### src/rtl/subband_frame_serializer.sv
// ----------------------------------------------------------------------------
// subband_frame_serializer
//
// Consumer end of the 16-channel analysis filterbank. On a frame strobe,
// every channel sample is captured into a shadow bank. The samples are then
// streamed one channel per transfer over a valid/ready interface. The
// full-precision sum of the frame is published as a one-cycle pulse after
// the last channel has been accepted.
//
// Ports:
//   clock        rising-edge clock
//   reset        asynchronous active-low reset
//   clk_enable   global enable; all state holds while low
//   frame_valid  one-cycle frame strobe (decimated phase)
//   ch_in        flattened signed samples, channel k at [k*IN_W +: IN_W]
//   out_valid    streamed sample valid
//   out_ready    downstream accepts the streamed sample
//   out_data     signed sample of channel out_ch
//   out_ch       channel index of out_data
//   out_last     high together with channel NUM_CH-1
//   sum_valid    one-cycle pulse, sum_data is valid
//   sum_data     signed sum of all channels of the frame just streamed
//   busy         high while a frame is held or streaming
//   overrun      sticky flag, a frame strobe was dropped
//   clr_overrun  synchronous clear for overrun
// ----------------------------------------------------------------------------
module subband_frame_serializer #(
   parameter int NUM_CH = 16,
   parameter int IN_W   = 23,
   parameter int CH_W   = 4,
   parameter int SUM_W  = 27
) (
   input  logic                   clock,
   input  logic                   reset,
   input  logic                   clk_enable,
   input  logic                   frame_valid,
   input  logic [NUM_CH*IN_W-1:0] ch_in,
   output logic                   out_valid,
   input  logic                   out_ready,
   output logic [IN_W-1:0]        out_data,
   output logic [CH_W-1:0]        out_ch,
   output logic                   out_last,
   output logic                   sum_valid,
   output logic [SUM_W-1:0]       sum_data,
   output logic                   busy,
   output logic                   overrun,
   input  logic                   clr_overrun
);

   typedef enum logic {
      ST_IDLE   = 1'b0,
      ST_STREAM = 1'b1
   } state_t;

   // Sign-extend one channel sample to the accumulator width.
   function automatic logic [SUM_W-1:0] sext(input logic [IN_W-1:0] v);
      return {{(SUM_W-IN_W){v[IN_W-1]}}, v};
   endfunction

   state_t           state_r;
   state_t           state_nxt_s;
   logic [IN_W-1:0]  shadow_r [NUM_CH];

   // out_ch_r doubles as the channel counter while streaming.
   logic             out_valid_r,   out_valid_nxt_s;
   logic [IN_W-1:0]  out_data_r,    out_data_nxt_s;
   logic [CH_W-1:0]  out_ch_r,      out_ch_nxt_s;
   logic             out_last_r,    out_last_nxt_s;
   logic [SUM_W-1:0] acc_r,         acc_nxt_s;
   logic [SUM_W-1:0] sum_data_r,    sum_data_nxt_s;
   logic             sum_valid_r,   sum_valid_nxt_s;
   logic             overrun_r,     overrun_nxt_s;

   logic             xfer_s;
   logic             cap_s;
   logic             drop_s;
   logic [CH_W-1:0]  ch_inc_s;
   logic [SUM_W-1:0] acc_sum_s;

   // Next-state and next-output decode for the streaming FSM.
   always_comb begin
      state_nxt_s     = state_r;
      out_valid_nxt_s = out_valid_r;
      out_data_nxt_s  = out_data_r;
      out_ch_nxt_s    = out_ch_r;
      out_last_nxt_s  = out_last_r;
      acc_nxt_s       = acc_r;
      sum_data_nxt_s  = sum_data_r;
      sum_valid_nxt_s = 1'b0;
      overrun_nxt_s   = overrun_r;
      cap_s           = 1'b0;
      drop_s          = 1'b0;
      xfer_s          = out_valid_r & out_ready;
      ch_inc_s        = out_ch_r + {{(CH_W-1){1'b0}}, 1'b1};
      acc_sum_s       = acc_r + sext(out_data_r);

      case (state_r)
         ST_IDLE: begin
            if (frame_valid) begin
               cap_s = 1'b1;
            end else begin
               cap_s = 1'b0;
            end
         end
         ST_STREAM: begin
            if (xfer_s && out_last_r) begin
               // Frame complete: publish the sum including the last sample.
               sum_valid_nxt_s = 1'b1;
               sum_data_nxt_s  = acc_sum_s;
               if (frame_valid) begin
                  // Back-to-back frame: capture without a gap.
                  cap_s = 1'b1;
               end else begin
                  state_nxt_s     = ST_IDLE;
                  out_valid_nxt_s = 1'b0;
                  out_data_nxt_s  = {IN_W{1'b0}};
                  out_ch_nxt_s    = {CH_W{1'b0}};
                  out_last_nxt_s  = 1'b0;
               end
            end else if (xfer_s) begin
               acc_nxt_s      = acc_sum_s;
               out_ch_nxt_s   = ch_inc_s;
               out_data_nxt_s = shadow_r[ch_inc_s];
               out_last_nxt_s = (ch_inc_s == CH_W'(NUM_CH-1));
               drop_s         = frame_valid;
            end else begin
               // Stalled: hold the presented sample, but still drop strobes.
               drop_s = frame_valid;
            end
         end
         default: begin
            state_nxt_s     = ST_IDLE;
            out_valid_nxt_s = 1'b0;
            out_data_nxt_s  = {IN_W{1'b0}};
            out_ch_nxt_s    = {CH_W{1'b0}};
            out_last_nxt_s  = 1'b0;
         end
      endcase

      if (cap_s) begin
         state_nxt_s     = ST_STREAM;
         out_valid_nxt_s = 1'b1;
         out_ch_nxt_s    = {CH_W{1'b0}};
         out_data_nxt_s  = ch_in[IN_W-1:0];
         out_last_nxt_s  = (NUM_CH == 1);
         acc_nxt_s       = {SUM_W{1'b0}};
      end else begin
         acc_nxt_s = acc_nxt_s;
      end

      // A drop in the same cycle as a clear leaves the flag set.
      if (drop_s) begin
         overrun_nxt_s = 1'b1;
      end else if (clr_overrun) begin
         overrun_nxt_s = 1'b0;
      end else begin
         overrun_nxt_s = overrun_r;
      end
   end

   // FSM state and registered outputs; everything holds while disabled.
   always_ff @(posedge clock or negedge reset) begin
      if (!reset) begin
         state_r     <= ST_IDLE;
         out_valid_r <= 1'b0;
         out_data_r  <= {IN_W{1'b0}};
         out_ch_r    <= {CH_W{1'b0}};
         out_last_r  <= 1'b0;
         acc_r       <= {SUM_W{1'b0}};
         sum_data_r  <= {SUM_W{1'b0}};
         sum_valid_r <= 1'b0;
         overrun_r   <= 1'b0;
      end else if (clk_enable) begin
         state_r     <= state_nxt_s;
         out_valid_r <= out_valid_nxt_s;
         out_data_r  <= out_data_nxt_s;
         out_ch_r    <= out_ch_nxt_s;
         out_last_r  <= out_last_nxt_s;
         acc_r       <= acc_nxt_s;
         sum_data_r  <= sum_data_nxt_s;
         sum_valid_r <= sum_valid_nxt_s;
         overrun_r   <= overrun_nxt_s;
      end
   end

   // Shadow bank: snapshot of all channels taken on an accepted strobe.
   always_ff @(posedge clock or negedge reset) begin
      if (!reset) begin
         for (int k = 0; k < NUM_CH; k++) begin
            shadow_r[k] <= {IN_W{1'b0}};
         end
      end else if (clk_enable && cap_s) begin
         for (int k = 0; k < NUM_CH; k++) begin
            shadow_r[k] <= ch_in[k*IN_W +: IN_W];
         end
      end
   end

   assign out_valid = out_valid_r;
   assign busy      = out_valid_r;
   assign out_data  = out_data_r;
   assign out_ch    = out_ch_r;
   assign out_last  = out_last_r;
   assign sum_valid = sum_valid_r;
   assign sum_data  = sum_data_r;
   assign overrun   = overrun_r;

endmodule

### config.mk
export PLATFORM = ihp-sg13g2
export DESIGN_NAME = subband_frame_serializer
export DESIGN_NICKNAME = d
export VERILOG_FILES = /design/src/rtl/subband_frame_serializer.sv
export SDC_FILE = /design/constraint.sdc
export NUM_CORES = 1
export LEC_CHECK = 0
export ABC_CLOCK_PERIOD_IN_PS = 2500
export BUFFER_PORTS_ARGS = -buffer_cell sg13g2_buf_2
export CORE_MARGIN = 20
export CORE_UTILIZATION = 45
export CTS_CLUSTER_SIZE = 8
export DETAILED_ROUTE_END_ITERATION = 10
export PLACE_DENSITY_LB_ADDON = 0.3
export SETUP_SLACK_MARGIN = 0.05
export SYNTH_ARGS = -nofsm -noshare
export SYNTH_HDL_FRONTEND = slang
export SYNTH_SLANG_ARGS = --single-unit
### constraint.sdc
create_clock -name clock -period 2.5 [get_ports clock]
set_input_delay 0.5 -clock clock [delete_from_list [all_inputs] [get_ports clock]]
set_output_delay 0.5 -clock clock [all_outputs]
set_load 0.005 [all_outputs]
; ---- Word level (Yosys, flattened, before mapping)
; Cells that the tools add are included.
; W data, S select, Z words.
[word_totals]
regBits = 454
rom_bits = 0
ram_bits = 0
latchBits = 0
output_inout_bits = 59
memories = 0
inputBits = 374
[classes]
mux = 37
shifts = 0
magnitude_cmp = 1
n_eq_ne = 4
n_bitwise = 3
n_div = 0
reduce_logical = 12
mul = 0
add_sub_neg = 2
[op_table]
columns = operator, n
row1 = $mux W23, 7
row2 = $mux W27, 4
row3 = $bmux W23 S4, 1
row4 = $add A27 B27 Y27, 1
row5 = $mux W4, 5
row6 = $mux W1, 19
row7 = $reduce_and A4 Y1, 3
row8 = $reduce_bool A2 Y1, 4
row9 = $ge A5 B5 Y1 const B, 1
row10 = $not A4 Y5, 1
row11 = $add A4 B1 Y4 const B, 1
row12 = $eq A4 B4 Y1 const B, 1
row13 = $ne A3 B3 Y1 const B, 1
row14 = $reduce_and A3 Y1, 1
row15 = $reduce_bool A3 Y1, 1
row16 = $logic_and A1 B1 Y1, 2
row17 = $ne A2 B1 Y1 const B, 1
row18 = $ne A2 B2 Y1 const B, 1
row19 = $pmux W1 S2, 1
row20 = $reduce_and A2 Y1, 1
row21 = $and A1 B1 Y1, 1
row22 = $not A1 Y1, 1

; ---- Depth between registers and ports, before layout
; Gate-level depths: netlist (run 1).
[logic_depth]
depth_word = 9
mapped_depth = 16
ltp_nobuf = 10

; ---- Worst setup path after synthesis (run 1)
; Ideal clock, no wire load.
[synth_path]
kind = reg2reg
startpoint = register out_data_r[1], in the netlist out_data[1]
endpoint = register acc_r[23]
slack_ns = 0.524
stages_incl_launch_ff = 17
arrival_time_ns = 1.857
path_buffers = 6
cell_sequence = dfrbpq_1 buf_16 a22oi_1 or3_1 buf_4 and3_2 buf_8 o21ai_1 buf_8 nand4_1 and3_2 buf_8 o21ai_1 buf_4 mux2_2 a21o_1 a21o_1
[synth_via]
elab_chain_cells = 5
[synth_rtl]
columns = item, line
row1 = start: declaration, 66  ; logic [IN_W-1:0] out_data_r, out_data_nxt_s;
row2 = start signal: assignment, 166  ; out_data_r <= {IN_W{1'b0}};
row3 = start signal: assignment, 176  ; out_data_r <= out_data_nxt_s;
row4 = $add A27 B27 Y27, 95  ; acc_sum_s = acc_r + sext(out_data_r);
row5 = $mux W27, 120  ; end else if (xfer_s) begin
row6 = $mux W27, 106  ; if (xfer_s && out_last_r) begin
row7 = $mux W27, 97  ; case (state_r)
row8 = $mux W27, 140  ; if (cap_s) begin
row9 = end signal: assignment, 169  ; acc_r <= {SUM_W{1'b0}};
row10 = end signal: assignment, 179  ; acc_r <= acc_nxt_s;
row11 = end: declaration, 69  ; logic [SUM_W-1:0] acc_r, acc_nxt_s;
; No other way between the ends. The select of a mux whose other input is x is not followed.
; A chain may end at the register's enable or synchronous reset.

; ---- Worst setup path in the final report (run 1)
[layout_path]
startpoint = register out_data_r[10], in the netlist out_data[10]
endpoint = register acc_r[21]
; Same word-level chain as after synthesis.

==> results of run 1 <==
cells in the mapped netlist, types with 14 or more instances:
| master | n | share of area, % |
|---|---|---|
| inv_1 | 19 | 0.26 |
| a21oi_1 | 47 | 1.1 |
| nand3_1 | 26 | 0.59 |
| nor2_1 | 36 | 0.65 |
| xor2_1 | 29 | 1.0 |
| dfrbpq_1 | 454 | 55 |
| buf_2 | 60 | 1.4 |
| buf_1 | 79 | 1.4 |
| nand4_1 | 16 | 0.43 |
| mux2_1 | 395 | 18 |
| xnor2_1 | 26 | 0.94 |
| and2_1 | 14 | 0.32 |
| nand2_1 | 135 | 2.4 |
| a221oi_1 | 23 | 0.83 |
| a21o_1 | 16 | 0.51 |
| o21ai_1 | 103 | 2.3 |
| nor3_1 | 15 | 0.34 |
| mux4_1 | 95 | 9.0 |
| buf_8 | 15 | 0.88 |
area by class of cell:
cell class	instances	area [sq um]
Sequential cell	454	22200
Inverter	19	103
Multi-Input combinational cell	1033	16100
Clock inverter	1	7.26
Clock buffer	81	3670
Fill cell	4488	40100
Timing Repair Buffer	675	5840
cell usage in the layout (no fill, tap or decap), types with 19 or more instances in the layout:
cell | Yosys | routed
nand3_1 | 26 | 26
dfrbpq_1 | 454 | 454
xnor2_1 | 26 | 26
xor2_1 | 29 | 29
nand2_1 | 135 | 135
buf_16 | 3 | 81
mux4_1 | 95 | 95
inv_1 | 19 | 19
nor2_1 | 36 | 36
buf_2 | 60 | 455
buf_1 | 79 | 211
mux2_1 | 395 | 395
a221oi_1 | 23 | 23
a21oi_1 | 47 | 47
o21ai_1 | 103 | 103
power breakdown:
group	switching [W]	internal [W]
clock network	0.00224	0.00470
logic	0.00378	0.00416
registers	0.00104	0.0128
stage by stage:
| stage | hold WS, ps | area [sq um] | total power [W] | utilization [%] | worst slack [ps] |
|---|---|---|---|---|---|
| global route | 293 | 47900 | 0.0298 | 54.5 | 144 |
| detailed placement | 276 | 44300 | 0.0218 | 50.3 | 385 |
| floorplan | 270 | 40200 | 0.0195 | - | 524 |
| global placement | 273 | 44300 | 0.0217 | 50.3 | 376 |
| finish | 278 | 47900 | 0.0287 | 54.5 | 320 |
| CTS | 282 | 47900 | 0.0288 | 54.5 | 364 |
worst register-to-register path: stages (launching register included):
cell,delay [ps]
dfrbpq_1,220
buf_1,150
nor2_1,130
o21ai_1,100
nand4_1,70
nand4_1,350
and4_1,260
o21ai_1,120
o21ai_1,140
o21ai_1,240
nand4_1,180
nand4_1,80
flip-flops by register name, indices dropped and copies added, names as in the netlist:
register and cells:
acc_r 27, busy 1, out_ch 4, out_data 23, out_last 1, overrun 1
shadow_r 368, state_r 1, sum_data 27, sum_valid 1
logic make-up (layout without fill, tap and decap cells):
logic type	Yosys count	in the layout	synth area share (%)
muxes	494	494	27.0
DFF	454	454	55.3
and+or+nand+nor	282	282	5.87
AOI/OAI and AO/OA	202	202	5.08
buffers and inverters	189	776	4.72
xor gates and xnor gates	55	55	1.99
per-layer routing:
layer / global-route usage, % / vias up / wire (microns)
Metal1: - / 7685 / -
Metal2: 25.3 / 7302 / 50000
Metal3: 17.6 / 209 / 44000
Metal4: 0.176 / 4 / 1450
Metal5: 0 / - / 12
worst max-delay path by stage:
stage | end | cells past startpoint | startpoint | slack (ps)
6_report | acc_r[21] | 11 | out_data[10] | 320
4_1_cts | out_data[0] | 7 | out_ch[1] | 360
5_1_grt | acc_r[21] | 11 | out_data[10] | 140
2_1_floorplan | acc_r[23] | 16 | out_data[1] | 520
3_5_place_dp | out_data[0] | 7 | out_ch[1] | 380
3_3_place_gp | out_data[0] | 7 | out_ch[1] | 380
==> results.md, run 1 <==
- Vias/cell: 6.72
- Placed cells: between 2,000 and 2,500
- Fin nets: 2,631
- Area Overhead vs Synth: 19.2%
- Vias: 15,200
- Post-Synthesis Net Count: 2,050
- Worst Hold Endpoint: sum_data[11]
- Num rows: 78
- CP startpoint kind: flip-flop
- Initial Util: 45.7%
- Final setup violation count: 0
- Clk_skew: 8.15 ps
- Worst path required time: 2690 ps
- Syn_area_per_cell: 24.0 sq um
- Hold Crit Class: flip-flop to flip-flop
- CTS buffer count: 74
- Setup TNS: 0 ps
- Clk slew on worst S/H paths: 20 ps
- Violated checks: max-fanout violations
- CTS tree: done
- Post-CTS setup buffer count: 0
- Final Non-Filler Cells: 2,263
- Max-slew violations: 0
- Slowest CP cell: nand4_1
- Seq/Total Area, Yosys: 55.3%
- Core box area: a little under 90,000 sq um
- Die footprint: 115,000 sq um
- Total Wirelength: 95.4 mm
- Crit. End Element: flip-flop
- Setup slack, reg-to-reg: about 320 ps
- Worst reg-to-reg path cell count: 11
- Worst vdd ir: between 0.009 and 0.01 V
- Vias in the first global route: 16,700
- Synth warn: 1
- Crit Reg-Reg Endpoint: acc_r[21]
- Hold path cells: 2
- Worst hold start: sum_data[11]
- Max Fclk: about 460 MHz
- Worst-Skew Late Latency: 320 ps
- Max-fanout violation count: 1
- Share of layout cells above drive strength 1: around 25%
- Rel. slew slack: 84.0%
- Hold Buf Count CTS: 0
- Maxcap violations: 0
- Crit path max fanout: 8
- Clock Sinks: 454
- # IOs: 433
- CP delay by family, top: simple AND/OR/NAND/NOR gates
- WP buf/inv: 1
- Detailed Place HPWL: 78.2 mm
- First-pass GRT wire length: 137 mm
- Top FF cell, synth: dfrbpq_1
- RR Startpoint: out_data[10]
- Worst slew pin tran: roughly 400 ps
- Antenna violations before repair: 1
- Final Wtd Congestion: 0.615
- Post-synthesis cell count: 1,676
- Final Cycle Share: ~87%
- Fin crit period: 2180 ps
- Outcome: finished, violations left
- Endpoints failing hold: 0
- DRT Pass-1 Iters: 5
- Avg WL per Cell: roughly 42 microns
- GRT Total Usage: 10.6%
- Congestion Overflow GR: 0
- Worst-path cell chain: buf_1, nor2_1, o21ai_1, nand4_1, nand4_1, and4_1, o21ai_1, o21ai_1, o21ai_1, nand4_1, nand4_1
- Die Wd: 339 microns
- Resize count post-CTS: 0
- Max stage delay on crit path: 350 ps
- N_diodes: 0
- Die H: 339 microns
- Leakage power: 2900 nW
- CTS Buffer Depth: 3
- Largest net degree at the start of global routing: 17
- # port buffers: 432
- DRC: 0
- Drt initial violations: 793
- Root buffer cell: buf_16
- RSZ-0062 raised after global routing: no
- Synth cell types: 36
- Post-DRT Antenna Nets: 0
- H-tree depth: 4
- Crit path DAT: 2370 ps
- Critical path class: flip-flop to flip-flop
- PD cells: 598 nW/um^2
- Tap Count: 0
- Register bit total from synthesis: ~450
- Post-synthesis cell area: 40,200 sq um
Note: power is estimated with default switching activity, not from simulation.
==> run 2, diff against run 1 <==
--- a/config.mk
+++ b/config.mk
@@ -7,8 +7,8 @@
 export LEC_CHECK = 0
 export ABC_CLOCK_PERIOD_IN_PS = 2500
 export BUFFER_PORTS_ARGS = -buffer_cell sg13g2_buf_2
-export CORE_MARGIN = 20
-export CORE_UTILIZATION = 45
+export CORE_MARGIN = 22
+export CORE_UTILIZATION = 39
 export CTS_CLUSTER_SIZE = 8
 export DETAILED_ROUTE_END_ITERATION = 10
 export PLACE_DENSITY_LB_ADDON = 0.3
==> results.md, run 2 (same netlist as run 1, synthesis figures left out) <==
- DRC: 0
- Crit path max fanout: 8
- Critical path class: flip-flop to flip-flop
- Core box area: 102,000 sq um
- Worst slack, placed: approximately 200 ps
- Initial Util: 39.5%
- DR WL Metal3: 46.9 mm
- # IOs: roughly 430
- Max reg flops: 368
- Clk slew on worst S/H paths: 30 ps
- Final Wtd Congestion: between 0.6 and 0.7
- Worst vdd ir: 0.0123 V
- Fin crit period: 2170 ps
- Metal2 WL: 49.9 mm
- Maxcap violations: 0
- CTS Buffer Depth: 3
- N_diodes: 0
- Leakage power: 3740 nW
- # port buffers: between 400 and 500
- Vias: between 15,000 and 20,000
- Antenna violations before repair: 0
- Placed cells: about 2,200
- RSZ-0062 raised after global routing: no
- Tap Count: 0
- CP delay by family, top: compound AO/OA/AOI/OAI gates
- Crit. End Element: flip-flop
- Max Fclk: roughly 460 MHz
- Final Non-Filler Cells: between 2,000 and 2,500
- Final setup violation count: 0
- Num rows: 84
- Vias in the first global route: 16,600
- Max-fanout violation count: 1
- Worst-Skew Late Latency: 330 ps
- Fin nets: 2,632
- Worst path required time: 2720 ps
- Share of layout cells above drive strength 1: 24.6%
- Drt initial violations: 688
- H-tree depth: 4
- Crit path DAT: 2390 ps
- Endpoints failing hold: 0
- Detailed Place HPWL: 80.8 mm
- GRT Total Usage: 9.49%
- Root buffer cell: buf_16
- Rel. slew slack: 83.0%
- Hold Crit Class: flip-flop to flip-flop
- Total Wirelength: 98.3 mm
- Clock Sinks: 454
- Leading cell type in the layout, fill and taps excluded: buf_2
- CTS tree: done
- Wire length on Metal4: 1.44 mm
- Hold Buf Count CTS: 0
- Clk_skew: 14.6 ps
- Largest net degree at the start of global routing: 17
- First-pass GRT wire length: between 100 and 150 mm
- Setup TNS: 0 ps
- Top reg by flops: shadow_r
- Resize count post-CTS: 0
- Max stage delay on crit path: 310 ps
- Violated checks: max-fanout violations
- Slowest CP cell: o21ai_1
- DRT Pass-1 Iters: 5
- PD cells: 599 nW/um^2
- Congestion Overflow GR: 0
- Commonest cells after routing, fill and taps aside: buf_2 (457), dfrbpq_1 (454), mux2_1 (395)
- Avg WL per Cell: roughly 43 microns
- WP buf/inv: 0
- Worst slew pin tran: between 400 and 500 ps
- Final WS setup: 328 ps
- Area Overhead vs Synth: 19.2%
- Die Wd: 365 microns
- Post-DRT Antenna Nets: 0
- CP startpoint kind: flip-flop
- Vias/cell: about 6.6
- Max-slew violations: 0
- Outcome: finished, violations left
- Worst-path cell chain: a22oi_1, or3_1, and3_2, o21ai_1, nand4_1, and3_2, o21ai_1, mux2_2, a21o_1, a21o_1
- Final Cycle Share: 86.9%
- CTS buffer count: 74
- Post-CTS setup buffer count: 0
- Die H: 365 microns
- Die footprint: ~130,000 sq um
[run 2: power by group]
group	internal, W	switching (W)	total [W]
Clock	0.00470	0.00228	0.00699
Sequential	0.0128	0.00107	0.0138
Combinational	0.00414	0.00378	0.00792
Total	0.0216	0.00713	0.0287
[run 2: routing by layer]
| metal | up-vias | share of wire, % | global-route usage (%) |
|---|---|---|---|
| Metal3 | 179 | 48 | 16.4 |
| Metal1 | 7682 | - | - |
| Metal4 | 10 | 1.5 | 0.169 |
| Metal2 | 7164 | 51 | 22.0 |
| Metal5 | - | 0.090 | 0 |
[run 2: metrics by stage]
step	hold slack [ps]	total power (W)	cell area, sq um	util [%]
6_report	277	0.0287	47900	47.1
2_1_floorplan	270	0.0195	40200	-
4_1_cts	283	0.0289	47900	47.1
5_1_grt	271	0.0300	47900	47.1
3_3_place_gp	273	0.0218	44300	43.5
3_5_place_dp	275	0.0219	44300	43.5
[run 2: area by class of cell]
class | count | area, sq um
clock buffer | 81 | 3670
inverter | 19 | 103
sequential | 454 | 22200
clock inverter | 1 | 7.26
multi-input combinational | 1033 | 16100
fill | 5612 | 53900
timing repair buffer | 676 | 5850
[run 2: path summary, 6_finish.rpt]
check / start / end / slack [ps] / cells past startpoint
max: out_data[1] / acc_r[23] / 330 / 10
min: sum_data[19] / sum_data[19] / 280 / 2
max reg2reg: out_data[1] / acc_r[23] / 330 / 10
min reg2reg: sum_data[19] / sum_data[19] / 280 / 2
max in group asynchronous: reset / shadow_r[300] / 1190 / 4
min in group asynchronous: reset / shadow_r[271] / 650 / 2
[run 2: tightest hold or removal path, cell delays in order, from the launching register on]
cell      delay, ps
dfrbpq_1        170
nand2_1          30
o21ai_1          40
